**config.mk**
```make
export PLATFORM = ihp-sg13g2
export DESIGN_NAME = vector_alu_pipe_flat
export DESIGN_NICKNAME = d
export VERILOG_FILES = /design/src/rtl/vector_alu_pipe_if.sv /design/src/rtl/vector_alu_pipe.sv /design/src/flat_wrapper.sv
export SDC_FILE = /design/constraint.sdc
export NUM_CORES = 1
export LEC_CHECK = 0
export BUFFER_PORTS_ARGS = -buffer_cell sg13g2_buf_2
export CAP_MARGIN = 10
export CORE_MARGIN = 22
export CORE_UTILIZATION = 64
export DETAILED_ROUTE_END_ITERATION = 7
export PLACE_DENSITY = 0.82
export SLEW_MARGIN = 20
export SYNTH_ARGS = -nofsm -noshare
export SYNTH_HDL_FRONTEND = slang
export SYNTH_SLANG_ARGS = --single-unit
```
**constraint.sdc**
```tcl
create_clock -name clk -period 4.7 [get_ports clk]
set_input_delay 1.175 -clock clk [delete_from_list [all_inputs] [get_ports clk]]
set_output_delay 1.175 -clock clk [all_outputs]
set_load 0.05 [all_outputs]
```
**src/rtl/vector_alu_pipe_if.sv**
```systemverilog
// Operand/result handshake bundle for vector_alu_pipe: slave is the ALU side,
// master is the operand issuer / result consumer side.
interface vector_alu_pipe_if #(
    parameter int N     = 4,
    parameter int WIDTH = 8
);
    logic                        in_valid;
    logic                        in_ready;
    logic [N-1:0][WIDTH-1:0]     A;
    logic [N-1:0][WIDTH-1:0]     B;
    logic [N-1:0][2:0]           sel;
    logic [N-1:0]                enable;
    logic                        out_valid;
    logic                        out_ready;
    logic [N-1:0][2*WIDTH-1:0]   Z;
    logic [N-1:0]                dz;

    modport master (
        output in_valid, A, B, sel, enable, out_ready,
        input  in_ready, out_valid, Z, dz
    );

    modport slave (
        input  in_valid, A, B, sel, enable, out_ready,
        output in_ready, out_valid, Z, dz
    );
endinterface

```
**src/rtl/vector_alu_pipe.sv**
```systemverilog
// N-lane vector ALU with a registered valid/ready result stage.
// Define VALU_DIV_EN to build the per-lane iterative restoring divider.
module vector_alu_pipe #(
    parameter int N     = 4,
    parameter int WIDTH = 8
) (
    input logic              clk,
    input logic              arst,
    vector_alu_pipe_if.slave bus
);
    localparam int W2 = 2 * WIDTH;

    typedef enum logic [1:0] {IDLE, DIV, DONE} state_t;

    state_t                 state_q, state_d;
    logic [N-1:0][W2-1:0]   z_q;
    logic [N-1:0]           dz_q;
    logic                   accept;
    logic                   divStart;

    function automatic logic [W2-1:0] laneOp(input logic [2:0] op,
                                             input logic [WIDTH-1:0] a,
                                             input logic [WIDTH-1:0] b);
        logic [W2-1:0] ax, bx, r;
        ax = W2'(a);
        bx = W2'(b);
        case (op)
            3'b000:  r = ax + bx;
            3'b001:  r = ax - bx;
            3'b010:  r = ax & bx;
            3'b011:  r = ax | bx;
            3'b100:  r = ax * bx;
            3'b110:  r = ax ^ bx;
            default: r = '0;
        endcase
        return r;
    endfunction

    assign bus.in_ready  = (state_q == IDLE) || ((state_q == DONE) && bus.out_ready);
    assign accept        = bus.in_valid && bus.in_ready;
    assign bus.out_valid = (state_q == DONE);
    assign bus.Z         = z_q;
    assign bus.dz        = dz_q;

`ifdef VALU_DIV_EN
    localparam int         CW     = (WIDTH > 1) ? $clog2(WIDTH) : 1;
    localparam logic [2:0] OP_DIV = 3'b101;

    logic [CW-1:0]            cnt_q;
    logic [N-1:0]             divLane_q;
    logic [N-1:0][WIDTH-1:0]  divisor_q, rem_q, quo_q, rem_d, quo_d;
    logic [N-1:0][WIDTH:0]    trial;

    always_comb begin
        divStart = 1'b0;
        for (int i = 0; i < N; i++) begin
            if (bus.enable[i] && (bus.sel[i] == OP_DIV)) divStart = 1'b1;
        end
    end

    // One restoring step per lane: shift in the next dividend bit, subtract if it fits.
    always_comb begin
        for (int i = 0; i < N; i++) begin
            trial[i] = {rem_q[i], quo_q[i][WIDTH-1]};
            if (trial[i] >= {1'b0, divisor_q[i]}) begin
                rem_d[i] = WIDTH'(trial[i] - {1'b0, divisor_q[i]});
                quo_d[i] = {quo_q[i][WIDTH-2:0], 1'b1};
            end else begin
                rem_d[i] = trial[i][WIDTH-1:0];
                quo_d[i] = {quo_q[i][WIDTH-2:0], 1'b0};
            end
        end
    end
`else
    assign divStart = 1'b0;
`endif

    always_comb begin
        state_d = state_q;
        case (state_q)
            IDLE: begin
                if (accept) state_d = divStart ? DIV : DONE;
            end
            DIV: begin
`ifdef VALU_DIV_EN
                if (cnt_q == '0) state_d = DONE;
`else
                state_d = IDLE;
`endif
            end
            DONE: begin
                if (accept)             state_d = divStart ? DIV : DONE;
                else if (bus.out_ready) state_d = IDLE;
            end
            default: state_d = IDLE;
        endcase
    end

    always_ff @(posedge clk) begin
        if (arst) state_q <= IDLE;
        else      state_q <= state_d;
    end

    // Non-divide lanes resolve at accept; divide lanes are written on the last step.
    always_ff @(posedge clk) begin
        if (arst) begin
            z_q  <= '0;
            dz_q <= '0;
`ifdef VALU_DIV_EN
            cnt_q     <= '0;
            divLane_q <= '0;
            divisor_q <= '0;
            rem_q     <= '0;
            quo_q     <= '0;
`endif
        end else if (accept) begin
            for (int i = 0; i < N; i++) begin
                z_q[i] <= bus.enable[i] ? laneOp(bus.sel[i], bus.A[i], bus.B[i]) : '0;
`ifdef VALU_DIV_EN
                dz_q[i]      <= bus.enable[i] && (bus.sel[i] == OP_DIV) && (bus.B[i] == '0);
                divLane_q[i] <= bus.enable[i] && (bus.sel[i] == OP_DIV);
`else
                dz_q[i] <= 1'b0;
`endif
            end
`ifdef VALU_DIV_EN
            cnt_q     <= CW'(WIDTH - 1);
            divisor_q <= bus.B;
            quo_q     <= bus.A;
            rem_q     <= '0;
`endif
        end
`ifdef VALU_DIV_EN
        else if (state_q == DIV) begin
            cnt_q <= cnt_q - CW'(1);
            rem_q <= rem_d;
            quo_q <= quo_d;
            if (cnt_q == '0) begin
                for (int i = 0; i < N; i++) begin
                    if (divLane_q[i]) z_q[i] <= dz_q[i] ? '0 : W2'(quo_d[i]);
                end
            end
        end
`endif
    end
endmodule

```
**src/flat_wrapper.sv**
```systemverilog
// flat-port wrapper written by rule: the top's interface ports become plain ports
module vector_alu_pipe_flat 
#(
    parameter int N     = 4,
    parameter int WIDTH = 8
)
  (clk, arst, bus_in_valid, bus_A, bus_B, bus_sel, bus_enable, bus_out_ready, bus_in_ready, bus_out_valid, bus_Z, bus_dz);
  vector_alu_pipe_if #(.N(N), .WIDTH(WIDTH)) bus_i ();
  input logic clk;
  input logic arst;
  input wire logic [$bits(bus_i.in_valid)-1:0] bus_in_valid;
  input wire logic [$bits(bus_i.A)-1:0] bus_A;
  input wire logic [$bits(bus_i.B)-1:0] bus_B;
  input wire logic [$bits(bus_i.sel)-1:0] bus_sel;
  input wire logic [$bits(bus_i.enable)-1:0] bus_enable;
  input wire logic [$bits(bus_i.out_ready)-1:0] bus_out_ready;
  output wire logic [$bits(bus_i.in_ready)-1:0] bus_in_ready;
  output wire logic [$bits(bus_i.out_valid)-1:0] bus_out_valid;
  output wire logic [$bits(bus_i.Z)-1:0] bus_Z;
  output wire logic [$bits(bus_i.dz)-1:0] bus_dz;
  assign bus_i.in_valid = bus_in_valid;
  assign bus_i.A = bus_A;
  assign bus_i.B = bus_B;
  assign bus_i.sel = bus_sel;
  assign bus_i.enable = bus_enable;
  assign bus_i.out_ready = bus_out_ready;
  assign bus_in_ready = bus_i.in_ready;
  assign bus_out_valid = bus_i.out_valid;
  assign bus_Z = bus_i.Z;
  assign bus_dz = bus_i.dz;
  vector_alu_pipe #(.N(N), .WIDTH(WIDTH)) u_core (.clk(clk), .arst(arst), .bus(bus_i));
endmodule
```
==> metrics.md, run 1 <==
| Metric | Value |
|---|---|
| CTS tree | `built` |
| H-tree Lvls | `4` |
| Via count | `20802` |
| Vias per inst | `6.593` |
| Total clock sinks | `65` |
| YS warnings | `1` |
| Post-synthesis compound-gate area fraction | `27.12%` |
| # diodes | `0` |
| FF-to-FF Start | `u_core.state_q[1]` |
| Combinational Power Share | `58.4%` |
| Setup crit start kind | `input pin` |
| XOR/XNOR Fraction of Synth Area | `17.61%` |
| CP Data Required Time | `4.86 ns` |
| Hold_sp | `u_core.bus.Z[38]` |
| Reg2Reg Depth | `7` |
| WL Metal2 | `37080 um` |
| Largest family of logic cells by synthesized area | `simple AND/OR/NAND/NOR gates` |
| Worst Hold Endpoint | `u_core.bus.Z[38]` |
| Gr usage total | `12.90%` |
| DP Worst Slack | `0.3437 ns` |
| Hold crit path type | `flip-flop to flip-flop` |
| Drt drc | `0` |
| Period utilization | `88.59%` |
| Row count | `58` |
| Final setup fails | `0` |
| CTS resizes | `0` |
| First-pass GRT wire length | `116400 um` |
| Simple-gate share of the synthesized area | `32.71%` |
| Worst IR Drop VDD | `0.004348 V` |
| Layout net count | `3226` |
| Fin. Hold Viols | `0` |
| Worst Clk Skew | `0.01238 ns` |
| Metal4 wire length | `6595 um` |
| Initial Utilization | `65.35%` |
| Mapped cell area | `31980 um^2` |
| Least-Margin Pin Slew | `0.3891 ns` |
| Die H | `267.5 um` |
| Sequential share of the synthesized area | `9.958%` |
| Synth area leaders | `xnor2_1 13%, o21ai_1 10%, dfrbpq_1 10%` |
| CP Max Fanout | `8` |
| Hold_buf cts | `0` |
| Post-synthesis mux area share | `0.6242%` |
| Max frequency | `240.2 MHz` |
| Tapcell count | `0` |
| Worst-case clock buffer depth | `2` |
| Port buffer count | `149` |
| Worst-path clk slew | `0.03 ns` |
| Gate Count Post-Synth | `3056` |
| Wire length per cell | `23.05 um` |
| Post-route ant nets | `0` |
| Crit Path Class | `input pin to flip-flop` |
| Synth-to-Final Area Change | `3.109%` |
| Pins over their fanout limit | `1` |
| Slew Viols, Final | `0` |
| Clock share of power | `20.4%` |
| Die area | `71580 um^2` |
| WHS | `0.2980 ns` |
| Max-Slew Margin vs Limit | `84.48%` |
| #FFs+latches synth | `65` |
| Setup bufs post-CTS | `0` |
| Share of post-route cells with drive strength above 1 | `5.832%` |
| Status | `complete, but fails checks` |
| Power Density | `112.3 nW/um^2` |
| CP arrival | `4.32 ns` |
| Routed Metal3 length | `28960 um` |
| Unrepaired setup endpoints after global routing | `false` |
| Worst Hold Depth | `2` |
| Top Metal Used | `Metal5` |
| Initial antenna violation count | `0` |
| Post-route setup TNS | `0 ns` |
| Commonest non-fill, non-tap cell in the layout | `nand2_1` |
| Largest net degree at the start of global routing | `17` |
| R2r setup slk | `2.99 ns` |
| Part of the power in registers | `21.2%` |
| Setup ws final | `0.5362 ns` |
| Root Driver | `buf_8` |
| Net Switching | `1563 uW` |
| Core box area | `48930 um^2` |
| Reg-to-Reg End | `u_core.bus.Z[15]` |
| Min Tclk post-route | `4.164 ns` |
| Remaining Overflow, GRT | `0` |
| Max-cap violations | `0` |
| Drt initial violations | `1815` |
| Vias in the first global route | `18931` |
| Drt pass-1 iters | `5` |
| Largest area contributor in the netlist | `xnor2_1` |
| Gpl congestion | `0.5335` |
| Int Pwr | `2140 uW` |
| Most frequent cells in the layout | `414 x nand2_1, 367 x o21ai_1, 282 x nor2_1, 277 x xnor2_1, 239 x a21oi_1` |
| Ports | `154` |
| Sw Share | `42.19%` |
| Worst Setup End Kind | `flip-flop` |
| DP HPWL | `59880 um` |
| Mean Syn Cell Area | `10.46 um^2` |
| Worst skew pair latency | `0.31 ns` |
| Distinct cells, synth | `38` |
| Die W | `267.5 um` |
| TritonCTS Buffers | `17` |
| Drt total wl | `72740 um` |
| Violated checks | `fanout limit` |
| Synth top area share | `12.57%` |
| LEAKAGE | `1.139 uW` |
[metal layers]
metal | track usage [%] | up-vias
Metal5 | 0 | -
Metal4 | 0.7205 | 16
Metal3 | 18.20 | 1195
Metal2 | 34.56 | 9264
Metal1 | - | 10327
[worst max path at each step]
stage	from	endpoint	cells after the start
finish	bus_B[26]	u_core.bus.Z[63]	19
floorplan	bus_B[27]	u_core.bus.Z[61]	23
global placement	bus_B[26]	u_core.bus.Z[63]	19
CTS	bus_B[26]	u_core.bus.Z[63]	19
detailed placement	bus_B[26]	u_core.bus.Z[63]	19
global route	bus_B[26]	u_core.bus.Z[63]	19
[power by group through the flow]
stage | Sequential, uW | Clock [uW] | Combinational, uW
after detailed placement | 793 | 0 | 2120
after floorplan | 824 | 0 | 1760
after CTS | 786 | 769 | 2140
after global placement | 792 | 0 | 2050
after global routing | 787 | 798 | 2380
final | 785 | 756 | 2160
[cells by family (layout without fill, tap and decap cells)]
logic type / Yosys count / after routing
simple gates: 1253 / 1253
compound gates: 868 / 868
buf+inv: 469 / 501
xor+xnor: 388 / 388
flops: 65 / 65
mux: 11 / 11
other cells: 2 / 69
[cell type report]
class	instances	area, um^2
Inverter	100	544.3
Timing Repair Buffer	369	2948
Fill cell	2733	15960
Sequential cell	65	3184
Clock buffer	17	749.3
Tie cell	69	500.8
Clock inverter	15	81.65
Multi-Input combinational cell	2520	24970
[through the flow]
stage                     utilization (%)  cell area, um^2  cells  power (uW)
final                               67.39            32970   3155        3704
after global placement              65.69            32140   3123        2837
after detailed placement            65.69            32140   3123        2917
after floorplan                         -            32470   3123        2582
after CTS                           67.39            32970   3155        3692
after global routing                67.39            32970   3155        3961
[synthesized netlist by cell type]
master / instances
nand3b_1: 14
nor2b_1: 52
or4_1: 3
a21o_1: 74
tiehi: 1
and4_1: 8
dfrbpq_1: 65
buf_1: 259
buf_16: 2
buf_8: 15
nor3_1: 70
inv_1: 100
buf_2: 74
a21oi_1: 239
a21oi_2: 5
xnor2_1: 277
and3_1: 20
nor3_2: 2
tielo: 1
nor2_2: 2
nor2_1: 282
nand3_1: 76
nand2_2: 6
xor2_1: 111
nand2b_1: 78
or3_1: 15
and2_1: 121
mux2_1: 11
buf_4: 19
nor4_2: 2
or2_1: 56
o21ai_1: 367
nor4_1: 8
a22oi_1: 135
a221oi_1: 48
nand2_1: 414
nand2b_2: 1
nand4_1: 23
[flip-flops by register name, summed over array words and instances, names as in the netlist]
register / count
u_core.bus.Z: 64
u_core.state_q: 1
[worst max-delay path, cell delays in order]
cell      delay [ns]
buf_2           0.10
buf_1           0.16
nand2_1         0.21
mux2_1          0.16
o21ai_1         0.20
a21oi_1         0.16
and3_1          0.14
nor4_2          0.34
a21oi_1         0.15
a21oi_1         0.14
a21oi_2         0.10
a221oi_1        0.36
nand2_2         0.15
a221oi_1        0.26
nor2_2          0.10
o21ai_1         0.17
o21ai_1         0.09
a21o_1          0.13
o21ai_1         0.04
Power figures use the tool's default switching activity.
==> run 2: changes to the inputs <==
--- a/config.mk
+++ b/config.mk
@@ -8,8 +8,9 @@
 export BUFFER_PORTS_ARGS = -buffer_cell sg13g2_buf_2
 export CAP_MARGIN = 10
-export CORE_MARGIN = 22
+export CORE_MARGIN = 20
 export CORE_UTILIZATION = 64
 export DETAILED_ROUTE_END_ITERATION = 7
 export PLACE_DENSITY = 0.82
+export SKIP_CTS_REPAIR_TIMING = 1
 export SLEW_MARGIN = 20
 export SYNTH_ARGS = -nofsm -noshare
==> constraint.sdc (replaced) <==
create_clock -name clk -period 4.7 [get_ports clk]
set_input_delay 0 -clock clk [delete_from_list [all_inputs] [get_ports clk]]
set_output_delay 0 -clock clk [all_outputs]
set_load 0.05 [all_outputs]
==> run 2 against run 1 <==
The run still ends with fanout limit unresolved. Clock-buffer cell count stayed put. Flip-flop and latch count stayed put. Worst setup slack better by 1.2 ns. Hold slack worse by 0.26 ns. Fmax is 41% higher. Sequential share of layout area hardly changed. Global-route usage is 0.41 points higher. Utilization is 0.26 points higher. Wire length is 0.16% higher. Register-to-register slack better by 0.06 ns. Cell count is 0.32% higher. Highest routed layer unchanged.
==> metrics.md, run 2 (synthesis results as in run 1) <==
| Metric | Value |
|---|---|
| Worst skew pair latency | `0.30 ns (about the same)` |
| CTS tree | `built` |
| Wire length per cell | `23.02 um (-0.16%)` |
| Final setup fails | `0 (unchanged)` |
| Worst Setup End Kind | `flip-flop` |
| Worst Hold Endpoint | `u_core.bus.Z[48]` |
| Via count | `20859 (+0.27%)` |
| Die W | `263.5 um (-1.5%)` |
| R2r setup slk | `3.05 ns (+0.06 ns)` |
| Post-route ant nets | `0 (unchanged)` |
| Crit Path Class | `input pin to flip-flop` |
| Vias per inst | `6.591 (about the same)` |
| Pins over their fanout limit | `1 (unchanged)` |
| Multi-input gate area | `24970 um^2 (unchanged)` |
| Initial Utilization | `65.35% (unchanged)` |
| Drt total wl | `72850 um (+0.16%)` |
| Crit path largest cell delay | `0.37 ns (about the same)` |
| Max-Slew Margin vs Limit | `84.38% (-0.10 points)` |
| Initial antenna violation count | `0 (unchanged)` |
| PnR Total Power | `3729 uW (+0.65%)` |
| Slew Viols, Final | `0 (unchanged)` |
| First-pass GRT wire length | `115400 um (-0.90%)` |
| CP Data Required Time | `4.87 ns (about the same)` |
| Port buffer count | `149 (unchanged)` |
| Hold crit path type | `input pin to flip-flop` |
| Worst Hold Depth | `6 (+4)` |
| Reg2Reg Depth | `10 (+3)` |
| Hold_sp | `bus_sel[9]` |
| Largest net degree at the start of global routing | `17 (unchanged)` |
| Cell Chain, Critical Path | `buf_2 > buf_1 > and2_1 > mux2_1 > o21ai_1 > a21oi_1 > and3_1 > nor4_2 > a21oi_1 > a21oi_1 > a21oi_2 > a221oi_1 > buf_1 > nand3_1 > nand3_1 > a221oi_1 > a21o_1 > a21oi_1 > o21ai_1 > a21oi_1` |
| Drt initial violations | `1760 (-3.0%)` |
| GR Util Metal3 | `18.87% (+0.68 points)` |
| Commonest non-fill, non-tap cell in the layout | `nand2_1` |
| LEAKAGE | `1.146 uW (+0.63%)` |
| Max reg flops | `64 (unchanged)` |
| Least-Margin Pin Slew | `0.3916 ns (+0.002530 ns)` |
| Fin. Hold Viols | `0 (unchanged)` |
| Max-cap violations | `0 (unchanged)` |
| Ports | `154 (unchanged)` |
| Cell count after placement | `3127 (+0.13%)` |
| Tapcell count | `0 (unchanged)` |
| Reg-to-Reg End | `u_core.bus.Z[48]` |
| Min Tclk post-route | `2.943 ns (-1.220 ns)` |
| Die H | `263.5 um (-1.5%)` |
| Vias in the first global route | `18626 (-1.6%)` |
| Max frequency | `339.7 MHz (+41%)` |
| Worst-case clock buffer depth | `2 (unchanged)` |
| FF-to-FF Start | `u_core.state_q[1]` |
| TritonCTS Buffers | `17 (unchanged)` |
| DP HPWL | `60190 um (+0.52%)` |
| Status | `complete, but fails checks` |
| Share of post-route cells with drive strength above 1 | `5.814% (-0.018 points)` |
| Worst-path clk slew | `0.03 ns (about the same)` |
| GRT Metal4 Usage | `0.9771% (+0.26 points)` |
| Metal2 GRT Util | `35.31% (+0.75 points)` |
| Most frequent cells in the layout | `414 x nand2_1, 367 x o21ai_1, 282 x nor2_1, 277 x xnor2_1, 239 x a21oi_1` |
| Crit-path most repeated cell | `a21oi_1` |
| Remaining Overflow, GRT | `0 (unchanged)` |
| DP Worst Slack | `1.542 ns (+1.199 ns)` |
| Core box area | `48930 um^2 (unchanged)` |
| Worst IR Drop VDD | `0.004199 V (-3.4%)` |
| Period utilization | `62.63% (-26 points)` |
| Row count | `58 (unchanged)` |
| Violated checks | `fanout limit` |
| Worst Clk Skew | `0.003819 ns (-0.008562 ns)` |
| Storage cell area | `3184 um^2 (unchanged)` |
| Unrepaired setup endpoints after global routing | `false` |
| Slowest cell on crit path | `a221oi_1` |
| Total clock sinks | `65 (unchanged)` |
| # diodes | `0 (unchanged)` |
| Power Density | `112.6 nW/um^2 (+0.27%)` |
| Setup crit start kind | `input pin` |
| Top Usage Layer GRT | `Metal2` |
| Filler cell count in the final layout | `2669 (-2.3%)` |
| Drt drc | `0 (unchanged)` |
| Non-Filler Instances | `3165 (+0.32%)` |
| CP arrival | `3.11 ns (-1.21 ns)` |
| Post-route setup TNS | `0 ns (unchanged)` |
| Synth-to-Final Area Change | `3.506%` |
| Setup ws final | `1.757 ns (+1.220 ns)` |
| Gr usage total | `13.31% (+0.41 points)` |
| Drt pass-1 iters | `6 (+1)` |
| WHS | `0.03774 ns (-0.2602 ns)` |
| CP Max Fanout | `8 (unchanged)` |
| Root Driver | `buf_8` |
| Gpl congestion | `0.5129 (-3.9%)` |
| Layout net count | `3236 (+0.31%)` |
| Die area | `69450 um^2 (-3.0%)` |
| H-tree Lvls | `4 (unchanged)` |
run 2: changes by cell type in the layout (fill, tap and decap cells not counted):
cell,delta
buf_1,+4
dlygate4sd3_1,+6
run 2: metrics by stage:
step / util (%) / cell area [um^2]
final: 67.65 / 33100
after global routing: 67.65 / 33100
after CTS: 67.45 / 33000
after detailed placement: 65.75 / 32170
after global placement: 65.75 / 32170
after floorplan: - / 32470
run 2: area by class of cell:
cell class	count	area share (%)
Tie cell	69	1.513
Sequential cell	65	9.620
Clock inverter	15	0.2467
Multi-Input combinational cell	2520	75.42
Timing Repair Buffer	379	9.291
Clock buffer	17	2.264
Inverter	100	1.644
run 2: worst max path at each step:
| stage | to | cells after the start | from | slack, ns |
|---|---|---|---|---|
| CTS | u_core.bus.Z[58] | 20 | bus_B[27] | 1.85 |
| floorplan | u_core.bus.Z[61] | 23 | bus_B[27] | 2.24 |
| global route | u_core.bus.Z[58] | 20 | bus_B[27] | 1.56 |
| finish | u_core.bus.Z[58] | 20 | bus_B[27] | 1.76 |
| detailed placement | u_core.bus.Z[61] | 19 | bus_B[27] | 1.54 |
| global placement | u_core.bus.Z[63] | 19 | bus_A[26] | 1.68 |
run 2: report_power, final:
group	internal (uW)	total, uW	switching, uW
Combinational	848	2190	1340
Clock	519	755	236
Sequential	777	786	8.68
run 2: routing by layer:
layer   vias up  routed length, um
Metal4       29               5763
Metal1    10357                  -
Metal5        -                136
Metal2     9358              37640
Metal3     1115              29320
run 2: worst max-delay path, delay by kind of cell:
kind	cells	cell delay, ns
AO/OA/AOI/OAI	11	1.56
AND/OR/NAND/NOR	5	0.86
buffers and inverters	3	0.50
multiplexers	1	0.19
==> run 3: changes to the inputs <==
- clock period: 4.7 -> 3 ns (I/O delays scaled with it)
==> run 3 against run 2 <==
The flow still finishes with violations (fanout limit). First-iteration DRC count down 9.3%. Utilization up 0.45 points. Sequential power up 56%. Total power up 57%. Critical endpoint unchanged. Largest power group unchanged.
==> metrics.md, run 3 (synthesis results as in run 1) <==
| Metric | Value |
|---|---|
| Status | `complete, but fails checks` |
| Violated checks | `fanout limit` |
| Initial Utilization | `65.35% (unchanged)` |
| TritonCTS Buffers | `17 (unchanged)` |
| Combinational Power Share | `58.9% (+0.2 points)` |
| Vias in the first global route | `18973 (+1.9%)` |
| Row count | `58 (unchanged)` |
| Worst skew pair latency | `0.29 ns (about the same)` |
| Die H | `263.5 um (unchanged)` |
| Max frequency | `372.8 MHz` |
| Pins over their fanout limit | `1 (unchanged)` |
| Metal4 wire length | `6168 um (+7.0%)` |
| Vias per inst | `6.552 (-0.59%)` |
| Worst IR Drop VDD | `0.006557 V (+56%)` |
| Drt drc | `0 (unchanged)` |
| Worst-case clock buffer depth | `2 (unchanged)` |
| Ports | `154 (unchanged)` |
| LEAKAGE | `1.120 uW (-2.2%)` |
| Slew Viols, Final | `0 (unchanged)` |
| DP HPWL | `60520 um (+0.55%)` |
| Root Driver | `buf_8` |
| Commonest non-fill, non-tap cell in the layout | `nand2_1` |
| Min Tclk post-route | `2.682 ns` |
| Drt total wl | `73090 um (+0.33%)` |
| Die area | `69450 um^2 (unchanged)` |
| Least-Margin Pin Slew | `0.5322 ns (+0.1406 ns)` |
| Core box area | `48930 um^2 (unchanged)` |
| Net Switching | `2473 uW (+56%)` |
| Max-cap violations | `0 (unchanged)` |
| Initial antenna violation count | `0 (unchanged)` |
| Filler cell count in the final layout | `2703 (+1.3%)` |
| Drt pass-1 iters | `7 (+1)` |
| Gpl congestion | `0.5155 (+0.51%)` |
| Post-route setup TNS | `0 ns (unchanged)` |
| WL Metal2 | `37380 um (-0.68%)` |
| CP Data Required Time | `3.17 ns (-1.70 ns)` |
| Int Pwr | `3371 uW (+57%)` |
| Routed Metal3 length | `29510 um (+0.68%)` |
| Final setup fails | `0 (unchanged)` |
| CTS tree | `built` |
| Largest net degree at the start of global routing | `17 (unchanged)` |
| Unrepaired setup endpoints after global routing | `false` |
| Fin. Hold Viols | `0 (unchanged)` |
| CP arrival | `2.85 ns (-0.26 ns)` |
| Tapcell count | `0 (unchanged)` |
| Max-Slew Margin vs Limit | `78.77% (-5.6 points)` |
| Drt initial violations | `1596 (-9.3%)` |
| H-tree Lvls | `4 (unchanged)` |
| DP Worst Slack | `-0.09196 ns (-1.634 ns)` |
| Power Density | `175.4 nW/um^2 (+56%)` |
| Clock share of power | `20.0% (-0.2 points)` |
| Hold crit path type | `input pin to flip-flop` |
| Synth-to-Final Area Change | `4.193%` |
| Worst Setup End Kind | `flip-flop` |
| Most frequent cells in the layout | `414 x nand2_1, 367 x o21ai_1, 282 x nor2_1, 277 x xnor2_1, 245 x buf_1` |
| Setup ws final | `0.3175 ns (-1.439 ns)` |
| Port buffer count | `149 (unchanged)` |
| Part of the power in registers | `21.1% (about the same)` |
| Crit Path Class | `input pin to flip-flop` |
| # diodes | `0 (unchanged)` |
| Worst Clk Skew | `0.005765 ns (+0.001946 ns)` |
| Layout net count | `3263 (+0.83%)` |
| Worst-path clk slew | `0.03 ns (about the same)` |
| Remaining Overflow, GRT | `0 (unchanged)` |
| Gr usage total | `13.35% (+0.037 points)` |
| Setup crit start kind | `input pin` |
| Total clock sinks | `65 (unchanged)` |
| PnR Total Power | `5845 uW (+57%)` |
| Top Metal Used | `Metal5` |
| Via count | `20913 (+0.26%)` |
| Max reg flops | `64 (unchanged)` |
| Period utilization | `89.42%` |
| Share of post-route cells with drive strength above 1 | `5.984% (+0.17 points)` |
| Sw Share | `42.30% (-0.18 points)` |
| CP Max Fanout | `8 (unchanged)` |
| Post-route ant nets | `0 (unchanged)` |
| Wire length per cell | `22.90 um (-0.52%)` |
| Die W | `263.5 um (unchanged)` |
| First-pass GRT wire length | `115500 um (+0.12%)` |
-- run 3: cell count changes in the layout (fill, tap and decap cells not counted) --
cell           previous run  this run
dlygate4sd3_1             6         5
buf_1                   224       245
buf_8                     1         2
buf_2                   149       154
buf_4                     0         1
-- run 3: worst max-delay path, stage by stage --
cell,delay (ns)
buf_2,0.10
buf_1,0.15
nand2_1,0.09
buf_1,0.15
nor3_2,0.19
nor3_1,0.11
xnor2_1,0.12
xnor2_1,0.26
nor2_1,0.14
o21ai_1,0.12
a21oi_1,0.15
a21oi_2,0.12
a221oi_1,0.10
buf_2,0.13
buf_1,0.14
o21ai_1,0.12
nand3_1,0.10
a221oi_1,0.18
a21o_1,0.15
a21oi_1,0.06
o21ai_1,0.09
a21oi_1,0.07
-- run 3: per-layer routing --
metal / global-route usage, % / up-vias
Metal5: 0 / -
Metal4: 0.9082 / 12
Metal3: 19.23 / 1103
Metal2: 35.09 / 9377
Metal1: - / 10421
-- run 3: layout make-up --
type                       instances  area, um^2  area share [%]
clock buffer                      17       749.3           2.249
clock inverter                    15       81.65          0.2450
inverter                         100       544.3           1.634
multi-input combinational       2520       24970           74.92
sequential                        65        3184           9.556
tie                               69       500.8           1.503
timing repair buffer             406        3295           9.888
-- run 3: final timing paths --
kind	from	endpoint	slack, ns	cells after the start
max	bus_A[26]	u_core.bus.Z[58]	0.32	22
min	arst	u_core.bus.Z[40]	0.05	3
max reg2reg	u_core.state_q[1]	u_core.bus.Z[48]	1.16	11
min reg2reg	u_core.bus.Z[40]	u_core.bus.Z[40]	0.31	2
-- run 3: metrics by stage --
| step | hold slack [ns] | cells | util (%) | instance area (um^2) |
|---|---|---|---|---|
| floorplan | 0.1033 | 3123 | - | 32470 |
| global placement | 0.1822 | 3154 | 66.21 | 32400 |
| detailed placement | 0.1876 | 3154 | 66.21 | 32400 |
| CTS | -0.1390 | 3186 | 67.91 | 33230 |
| global route | 0.07433 | 3192 | 68.09 | 33320 |
| finish | 0.05276 | 3192 | 68.09 | 33320 |
-- run 3: power by group through the flow --
stage	combinational (uW)	clock, uW	sequential, uW
after global routing	3750	1230	1230
after detailed placement	3360	0	1240
after CTS	3380	1190	1230
after floorplan	2750	0	1290
after global placement	3220	0	1240
final	3440	1170	1230
